**src/rtl/fetch_unit.sv**
```systemverilog
// Instruction fetch sequencer for the Nibbler core: fetches 1- or 2-byte instructions
// from ROM and hands them to execute. Optional macro FETCH_INSTR_COUNT_EN adds instr_count.
module fetch_unit #(
  parameter int ADDR_W = 12,
  parameter int DATA_W = 8
) (
  input  logic              clk,
  input  logic              reset,
  input  logic [ADDR_W-1:0] pc_in,
  output logic [ADDR_W-1:0] rom_addr,
  input  logic [DATA_W-1:0] rom_data,
  input  logic              halt,
  output logic              pc_enable,
  output logic              pc_load,
  output logic [ADDR_W-1:0] pc_load_val,
  output logic              instr_valid,
  input  logic              instr_ready,
  input  logic              branch_taken,
  output logic [3:0]        opcode,
  output logic [3:0]        operand,
  output logic [ADDR_W-1:0] target,
  output logic              is_long,
`ifdef FETCH_INSTR_COUNT_EN
  output logic [15:0]       instr_count,
`endif
  output logic [1:0]        dbg_state
);

  typedef enum logic [1:0] {
    S_OP  = 2'd0,
    S_ARG = 2'd1,
    S_OUT = 2'd2
  } state_t;

  state_t            r_state;
  state_t            w_next_state;
  logic [DATA_W-1:0] r_ir;
  logic [DATA_W-1:0] r_arg;
  logic              w_accept;
  logic              w_pc_enable;
  logic              w_pc_load;

  // Handshake: an instruction transfers on a cycle where instr_valid and instr_ready
  // are both high; instr_valid never drops and its payload never changes until then.
  assign w_accept    = instr_valid & instr_ready;
  assign instr_valid = (r_state == S_OUT) & ~reset;

  assign rom_addr    = pc_in;
  assign opcode      = r_ir[7:4];
  assign operand     = r_ir[3:0];
  assign is_long     = ~r_ir[7];
  assign target      = {r_ir[3:0], r_arg};
  assign pc_load_val = target;
  assign dbg_state   = r_state;

  always_comb begin
    w_next_state = r_state;
    w_pc_enable  = 1'b0;
    w_pc_load    = 1'b0;
    case (r_state)
      S_OP: begin
        if (!halt) begin
          w_pc_enable  = 1'b1;
          w_next_state = rom_data[7] ? S_OUT : S_ARG;
        end
      end
      S_ARG: begin
        w_pc_enable  = 1'b1;
        w_next_state = S_OUT;
      end
      S_OUT: begin
        if (w_accept) begin
          w_next_state = S_OP;
          w_pc_load    = is_long & branch_taken;
        end
      end
      default: w_next_state = S_OP;
    endcase
  end

  // Reset masks the PC controls so a discarded fetch cannot move the PC.
  assign pc_enable = w_pc_enable & ~reset;
  assign pc_load   = w_pc_load & ~reset;

  always_ff @(posedge clk) begin
    if (reset) begin
      r_state <= S_OP;
      r_ir    <= '0;
      r_arg   <= '0;
    end else begin
      r_state <= w_next_state;
      if (r_state == S_OP && !halt) r_ir <= rom_data;
      if (r_state == S_ARG) r_arg <= rom_data;
    end
  end

`ifdef FETCH_INSTR_COUNT_EN
  logic [15:0] r_instr_count;

  always_ff @(posedge clk) begin
    if (reset) r_instr_count <= '0;
    else if (w_accept) r_instr_count <= r_instr_count + 16'd1;
  end

  assign instr_count = r_instr_count;
`endif

endmodule

```
**config.mk**
```make
export PLATFORM = asap7
export DESIGN_NAME = fetch_unit
export DESIGN_NICKNAME = d
export VERILOG_FILES = /design/src/rtl/fetch_unit.sv
export SDC_FILE = /design/constraint.sdc
export NUM_CORES = 1
export LEC_CHECK = 0
export BUFFER_PORTS_ARGS = -buffer_cell BUFx2_ASAP7_75t_R
export CAP_MARGIN = 10
export CORE_ASPECT_RATIO = 1.5
export CORE_MARGIN = 2.5
export CORE_UTILIZATION = 45
export CORNER = TC
export CTS_BUF_LIST = BUFx2_ASAP7_75t_R BUFx4_ASAP7_75t_R BUFx8_ASAP7_75t_R
export CTS_CLUSTER_DIAMETER = 25
export DETAILED_ROUTE_END_ITERATION = 12
export HOLD_SLACK_MARGIN = 5.0
export PLACE_DENSITY = 0.81
export RECOVER_POWER = 100
export SLEW_MARGIN = 30
export SYNTH_ARGS = -nofsm -noshare
export SYNTH_HDL_FRONTEND = slang
export SYNTH_SLANG_ARGS = --single-unit
export TNS_END_PERCENT = 50
```
**constraint.sdc**
```tcl
# times in ps, capacitances in fF
create_clock -name clk -period 230 [get_ports clk]
set_input_delay 11.5 -clock clk [delete_from_list [all_inputs] [get_ports clk]]
set_output_delay 11.5 -clock clk [all_outputs]
set_load 3 [all_outputs]
```
### Yosys cells after proc, flatten, opt, wreduce, memory -nomap -nowiden

Index checks and enable logic that the tools add are counted.

| storage, ports and cells | value |
|---|---|
| register bits after elaboration | 18 |
| input bits | 25 |
| logic and storage cells | 26 |

| cells by class | value |
|---|---|
| equality and inequality tests | 4 |
| muxes and demuxes | 8 |
| bitwise logic cells | 7 |
| reduce and logical (&&, ||, !) cells | 4 |

Operators by type and width:

| kind | number |
|---|---|
| 2-bit 2-to-1 mux | 3 |
| 2-bit one-hot mux with 3 select lines | 1 |
| 1-bit bitwise AND | 5 |
| 2-bit != test (second input constant) | 2 |
| 1-bit 2-to-1 mux | 3 |
| 2-bit by 1-bit equality test with 1-bit output (second input constant) | 1 |
| 2-bit equality test (second input constant) | 1 |
| 2-bit zero test | 1 |
| 1-bit NOT | 2 |
| 1-bit one-hot mux with 2 select lines | 1 |
| 2-bit AND reduction | 1 |
| 1-bit logical AND | 1 |
| 1-bit zero test | 1 |

### Longest topological paths before layout

Gate-level depths: netlist of run 1.

| depth | value |
|---|---|
| depth after elaboration | 6 |
| mapped depth | 5 |

### Worst setup path after synthesis of run 1

No wires, ideal clock.

| timing path | value |
|---|---|
| path type | register to output |
| start point | register r_state[1], in the netlist dbg_state[1] |
| end point | output port pc_load |
| data arrival time | 172.6 ps |
| slack | 45.9 ps |
| stages on the path, launching flop included | 5 |
| buffers on the path | 1 |
| path through | DFFHQNx1 -> INVx4 -> BUFx12f -> AND3x4 -> AND4x2 |

| between the ends | value |
|---|---|
| word-level cells in the longest chain between the ends | 6 |

RTL lines:

| what | RTL line | RTL |
|---|---|---|
| start, declared | 35 | `state_t r_state;` |
| start signal, assigned | 91 | `r_state <= w_next_state;` |
| 2-bit equality test | 46 | `assign instr_valid = (r_state == S_OUT) & ~reset;` |
| 1-bit bitwise AND | 46 |  |
| via instr_valid | 16 | `output logic instr_valid,` |
| 1-bit bitwise AND | 45 | `assign w_accept = instr_valid & instr_ready;` |
| 1-bit 2-to-1 mux | 72 | `if (w_accept) begin` |
| 1-bit 2-to-1 mux | 60 | `case (r_state)` |
| 1-bit bitwise AND | 83 | `assign pc_load = w_pc_load & ~reset;` |
| end, declared | 14 | `output logic pc_load,` |

The timed path passes the listed nets, and every way through them passes these cells.

### Final worst setup path of run 1

| timing path | value |
|---|---|
| start point | register r_state[1], in the netlist dbg_state[1] |
| end point | output port pc_load |

| between the ends | value |
|---|---|
| word-level cells in the longest chain between the ends | 6 |

RTL lines:

| what | RTL line |
|---|---|
| 2-bit equality test * | 46, 60 |
| 1-bit bitwise AND | 46 |
| 1-bit bitwise AND | 45 |
| 1-bit 2-to-1 mux | 72 |
| 1-bit 2-to-1 mux * | 60 |
| 1-bit bitwise AND * | 83 |

Every way passes the cells marked *; elsewhere a longest branch is shown, timed or not.

==> metrics.md, run 1 <==
| Metric | Value |
|---|---|
| Status | finished clean |
| Std-Cell Rows | 25 |
| Placer Congestion | 0.523 |
| CTS tree | done |
| Power density cells | 12,100 nW/µm² |
| Most frequent cells after synthesis | 29 x BUFx2, 18 x DFFHQNx1, 18 x INVx1, 9 x OA211x2, 9 x OR3x1 |
| Hold Crit Class | in2reg |
| Synthesized instance count | 122 |
| Pin count of the biggest net entering global routing | 20 |
| Clock Power Share | 25.6% |
| Crit path max-delay family | flip-flops |
| Comb pwr share | 27.5% |
| Chip Width | 9.64 µm |
| Endpoints failing setup | 0 |
| Top-area cell type share of the netlist area | 36.2% |
| CP Buf/Inv Count | 2 |
| Largest family of logic cells by synthesized area | buffers and inverters |
| ANT nets after route | 0 |
| DR vias/cell | 5.49 |
| Fin crit period | 224 ps |
| Critical path class | reg2out |
| Most common cell in the netlist | BUFx2 |
| Worst-path cell chain | INVx4 -> AND3x4 -> AND4x2 -> BUFx6f |
| Final Non-Filler Cells | 209 |
| Largest area contributor in the netlist | DFFHQNx1 |
| XOR/XNOR share of the synthesized area | 0% |
| DR pass1 iterations | 2 |
| H-tree depth | 1 |
| Vias | 1,147 |
| Worst-Skew Late Latency | 46 ps |
| Max VDD drop | 4.07 mV |
| First-pass GRT wire length | 553 µm |
| Slew headroom | 80.6% |
| Async SR Flop Fraction | 0% |
| M2 usage | 5.85% |
| Leakage power | 17.1 nW |
| Netlist cell types | 23 |
| Setup crit start kind | flip-flop |
| FF+latch count, synth | 18 |
| Maximum achievable frequency | 4.46 GHz |
| Syn nets | 147 |
| Post-synthesis simple-gate area fraction | 20.9% |
| Full die area | 115 µm² |
| CTS sink cnt | 18 |
| # nets final | 185 |
| Worst Tran Pin Value | 62.0 ps |
| Sw Ratio | 30.0% |
| Area contributors post-synth | DFFHQNx1 36%, BUFx2 15%, OA211x2 7.2%, AND5x1 6.4%, BUFx12f 5.4% |
| Crit path largest cell delay | 71 ps |
| Die outline height | 12.0 µm |
| Sequential power share | 46.9% |
| FF/Latch Area | 5.26 µm² |
| Vias in the first global route | 1,095 |
| Placed cell count | 190 |
| First DRT Iteration DRCs | 38 |
| Net Sw Power | 66.5 µW |
| CTS Buf Count | 3 |
| CP max stage cell | DFFHQNx1 |
| Final Hold Viols | 0 |
| Adder-cell share of the synthesized area | 0% |
| Compound-Gate Fraction of Synth Area | 14.2% |
| FILL cells | 190 |
| CORE AREA | 31.0 µm² |
| # diodes | 0 |
| Tot GR Track Use | 3.88% |
| Sequential share of the synthesized area | 36.2% |
| Share of cells above drive strength 1 | 54.7% |
| Post-synth top flop | DFFHQNx1 |
| Clock Skew | 4.84 ps |
| Fin. max-slew vios | 0 |
| Routed WL | 375 µm |
| Pint | 155 µW |
| Maximum fanout along the worst path | 2 |
| Global route hottest layer | M3 |
| Initial cell density of the core | 46.8% |
| CTS clk-pin slew, worst paths | 33 ps |
| M3 Use GR | 8.08% |
| DRC violations left | 0 |
| Synth-to-Final Area Change | 25.9% |
| Root Driver | BUFx2 |
| Ys Warns | 1 |
| Max-cap viol count | 0 |
| CTS Buffer Depth | 2 |
| Setup crit end kind | output port |
| Num ports | 75 |
| Arrival @ worst endpoint | 213 ps |
| Period Utilization, post-route | 97.5% |
| CP Data Required Time | 219 ps |
| M4 Use GR | 3.33% |
| Post-DP HPWL | 314 µm |
| Syn_area_per_cell | 0.119 µm² |
| Wire per inst | 1.79 µm |
| RSZ-0062 raised after global routing | false |
| Mapped Area | 14.5 µm² |
| Multi-input logic area | 5.09 µm² |
| Fin Setup TNS | 0 ps |
| Gr ovfl total | 0 |
| I/O Buffers | 50 |
## final cells by class
type | instances | area share [%]
Sequential cell | 18 | 28.8
Multi-Input combinational cell | 49 | 27.9
Timing Repair Buffer | 67 | 27.6
Tap cell | 50 | 7.98
Inverter | 21 | 5.59
Clock buffer | 4 | 2.15
## worst register-to-register path, stage delays in order (launching register included)
cell	delay, ps
DFFHQNx2	69
BUFx2	29
BUFx2	33
AND5x1	43
AO21x1	18
## power by group through the flow
stage / registers, mW / clock network [mW] / logic, mW
2_1_floorplan: 0.108 / 0 / 0.0513
3_3_place_gp: 0.108 / 0 / 0.0556
3_5_place_dp: 0.108 / 0 / 0.0562
4_1_cts: 0.104 / 0.0570 / 0.0615
5_1_grt: 0.104 / 0.0597 / 0.0641
6_report: 0.104 / 0.0567 / 0.0609
## layout by cell type, fill, tap and decap left out
master / instances
BUFx6f: 2
DFFHQNx2: 1
BUFx8: 1
AND3x4: 1
AND4x2: 1
AND2x2: 1
AO21x1: 7
AOI211x1: 1
OR4x1: 1
BUFx2: 67
INVx4: 1
BUFx3: 1
AND5x1: 8
OA21x2: 1
INVx5: 1
NAND2x1: 1
OR3x1: 9
AND4x1: 1
DFFHQNx1: 17
OA211x2: 9
OAI21x1: 1
NOR2x1: 7
INVx1: 19
## per-layer routing
metal  vias up  routed length (µm)
M3          90                 182
M2         559                 100
M5           2                  26
M4          43                  65
M7           -                   0
M6           0                   0
M1         453                   -
## final timing paths
check | slack [ps] | cells past startpoint | endpoint | startpoint
worst min register to register | 66 | 1 | r_ir[7] | r_ir[7]
worst max register to register | 26 | 4 | r_ir[4] | dbg_state[0]
worst max-delay path | 6 | 4 | pc_load | dbg_state[1]
worst min-delay path | 10 | 4 | dbg_state[1] | halt
## cell families (layout without fill, tap and decap cells)
group,after synthesis,after routing
buffers and inverters,55,92
and+or+nand+nor,30,30
AOI/OAI and AO/OA,19,19
DFF,18,18
## flip-flops by register name, indices dropped and copies added, names as in the netlist
signal and flops:
r_arg 8, r_ir 8, dbg_state 2
## stage by stage
stage                     total power [mW]  cell area (µm²)  setup WS [ps]  hold WS, ps  utilization (%)
after floorplan                      0.159             14.5           45.9         22.7                -
after global placement               0.164             16.7           39.2         23.1             53.7
after detailed placement             0.164             16.7           35.6         23.1             53.7
after CTS                            0.223             18.2           1.27         8.71             58.7
after global routing                 0.228             18.3           1.37         9.43             59.0
final                                0.222             18.3           5.69         10.3             59.0
## repair_timing
item,in CTS,in global routing
endpoints found under the hold margin,10,0
endpoints found under the setup margin,1,2
gates resized for setup,1,3
cloned,0,0
pin swaps,0,1
setup buffers,3,0
hold buffers,12,0
No activity file was read; power rests on OpenSTA's default activity.
==> run 2, diff against run 1 <==
CORE_UTILIZATION = 40   (was 45)
PLACE_DENSITY = 0.74   (was 0.81)
==> run 2 against run 1 <==
  * Sequential power about the same
  * Non-clock buffer count unchanged
  * Fmax down 1.2%
  * Global-route usage down 0.29 points
  * Clock skew up 0.39 ps
  * Register-to-register slack better by 6 ps
  * Sequential share of layout area up 0.082 points
  * Total power down 0.19%
  * Cell count up 0.96%
==> metrics.md, run 2 (synthesis gave the netlist of run 1 again) <==
| Metric | Value |
|---|---|
| Status | finished clean |
| Gr ovfl total | 0 (unchanged) |
| ANT nets after route | 0 (unchanged) |
| Vias | 1,145 (-0.17%) |
| Reg2Reg Setup Slack | 33 ps (+6 ps) |
| H-tree depth | 1 (unchanged) |
| Power density cells | 12,200 nW/µm² (+0.37%) |
| DR vias/cell | 5.43 (-1.1%) |
| CP Buf/Inv Count | 2 (unchanged) |
| M3 wire length | 174 µm (-4.4%) |
| Root Driver | BUFx2 |
| Pin count of the biggest net entering global routing | 20 (unchanged) |
| Post-placement cell area | 17.0 µm² (+1.9%) |
| Fin. max-slew vios | 0 (unchanged) |
| Max-cap viol count | 0 (unchanged) |
| Commonest non-fill, non-tap cells in the layout | 66 x BUFx2, 19 x INVx1, 18 x DFFHQNx1, 9 x OA211x2, 9 x OR3x1 |
| Worst Tran Pin Value | 58.4 ps (-3.64 ps) |
| Max VDD drop | 4.30 mV (+5.5%) |
| Arrival @ worst endpoint | 215 ps (+3 ps) |
| Chip Width | 9.92 µm (+2.9%) |
| Setup crit start kind | flip-flop |
| Hold_ws | 10.1 ps (-0.261 ps) |
| Wire per inst | 1.78 µm (-0.95%) |
| Reg2reg start | dbg_state[0] |
| Fin crit period | 227 ps (+2.63 ps) |
| Design Area, Final | 18.2 µm² (-0.56%) |
| Setup crit end kind | output port |
| CTS tree | done |
| CTS clk-pin slew, worst paths | 34 ps (about the same) |
| Crit path largest cell delay | 68 ps (-4 ps) |
| Final Hold Viols | 0 (unchanged) |
| Most common cell after layout, fill and taps aside | BUFx2 |
| First-pass GRT wire length | 543 µm (-1.8%) |
| FILL cells | 202 (+6.3%) |
| Worst Setup EP | pc_enable |
| Num ports | 75 (unchanged) |
| Hold Startpoint | rom_data[7] |
| Leakage power | 16.8 nW (-2.0%) |
| Hold Crit Class | in2reg |
| Worst setup path start | dbg_state[1] |
| Synth-to-Final Area Change | 25.2% |
| Endpoints failing setup | 0 (unchanged) |
| Final worst slack | 3.06 ps (-2.63 ps) |
| First DRT Iteration DRCs | 30 (-21%) |
| CORE AREA | 34.1 µm² (+10%) |
| Std-Cell Rows | 26 (+4.0%) |
| Reg2Reg Depth | 5 (+1) |
| Worst-Skew Late Latency | 46 ps (about the same) |
| Initial cell density of the core | 42.5% (-4.3 points) |
| Crit path max-delay family | flip-flops |
| Critical R2R Capture | dbg_state[1] |
| CP Data Required Time | 219 ps (about the same) |
| Post-CTS Setup Bufs | 0 (-3) |
| Pre-CTS setup slack | 43.7 ps (+8.13 ps) |
| # diodes | 0 (unchanged) |
| RSZ-0062 raised after global routing | true |
| Slew headroom | 81.7% (+1.1 points) |
| Maximum fanout along the worst path | 13 (+11) |
| I/O Buffers | 50 (unchanged) |
| Multi-input logic area | 4.99 µm² (-2.0%) |
| CTS Buf Count | 3 (unchanged) |
| Share of cells above drive strength 1 | 54.1% (-0.63 points) |
| Clock Skew | 5.23 ps (+0.392 ps) |
| Worst-path cell chain | BUFx3 -> OA211x2 -> BUFx2 |
| CTS Buffer Depth | 2 (unchanged) |
| DR pass1 iterations | 2 (unchanged) |
| Die outline height | 12.4 µm (+3.5%) |
| Tot GR Track Use | 3.59% (-0.29 points) |
| Critical path class | reg2out |
| Maximum achievable frequency | 4.41 GHz (-1.2%) |
| M4 Routed Length | 54 µm (-17%) |
| FF/Latch Area | 5.25 µm² (-0.28%) |
| Post-DP HPWL | 316 µm (+0.73%) |
| Period Utilization, post-route | 98.7% (+1.1 points) |
| CP max stage cell | DFFHQNx1 |
| Vias in the first global route | 1,082 (-1.2%) |
| M2 Routed Length | 113 µm (+13%) |
| CTS sink cnt | 18 (unchanged) |
| Full die area | 123 µm² (+6.6%) |
| # nets final | 185 (unchanged) |
| Placer Congestion | 0.489 (-6.6%) |
| Crit. path cell count | 3 (-1) |
| Fin Setup TNS | 0 ps (unchanged) |
| Routed WL | 375 µm (unchanged) |
| DRC violations left | 0 (unchanged) |
[run 2: cell types whose count changed in the layout (fill, tap and decap cells not counted)]
cell,change
AND3x2,+1
AND3x4,-1
BUFx2,-1
BUFx3,+2
BUFx6f,-1
DFFHQNx1,+1
DFFHQNx2,-1
[run 2: timing repair]
| item | CTS | global route |
|---|---|---|
| hold buffers | 11 | 1 |
| hold endpoints to repair | 9 | 1 |
| setup endpoints to repair | 0 | 2 |
| resized for setup | 0 | 2 |
[run 2: layer usage]
| layer | GRT usage (%) | vias up |
|---|---|---|
| M7 | 0 | - |
| M2 | 5.46 | 555 |
| M6 | 0.0500 | 0 |
| M1 | - | 453 |
| M3 | 7.31 | 81 |
| M5 | 1.92 | 4 |
| M4 | 2.94 | 52 |
[run 2: worst register-to-register path, stage delays in order (launching register included)]
cell	delay, ps
DFFHQNx1	71
INVx1	23
BUFx2	26
OR4x1	37
OAI21x1	10
BUFx2	19
[run 2: worst min-delay path by stage]
stage,end,slack [ps],cells after the start
2_1_floorplan,dbg_state[1],23,2
3_3_place_gp,rom_addr[0],23,0
3_5_place_dp,rom_addr[0],23,0
4_1_cts,r_ir[7],5,3
5_1_grt,dbg_state[0],9,4
6_report,dbg_state[0],10,4
[run 2: where the power goes]
group          leakage [nW]  switching [mW]  total, mW  internal, mW
Sequential             4.02         0.00376      0.104         0.100
Combinational          12.3          0.0336     0.0601        0.0265
Clock                 0.443          0.0292     0.0572        0.0280
Total                  16.8          0.0666      0.221         0.155
[run 2: final cells by class]
| class | count | area share [%] |
|---|---|---|
| inverter | 21 | 5.62 |
| tap | 52 | 8.35 |
| timing repair buffer | 67 | 27.5 |
| clock buffer | 4 | 2.17 |
| multi-input combinational | 49 | 27.4 |
| sequential | 18 | 28.9 |
[run 2: metrics by stage]
step	std cells	power (mW)	util, %
detailed placement	195	0.166	49.7
global route	211	0.229	53.2
floorplan	122	0.159	-
CTS	210	0.222	53.2
global placement	195	0.165	49.7
finish	211	0.221	53.2
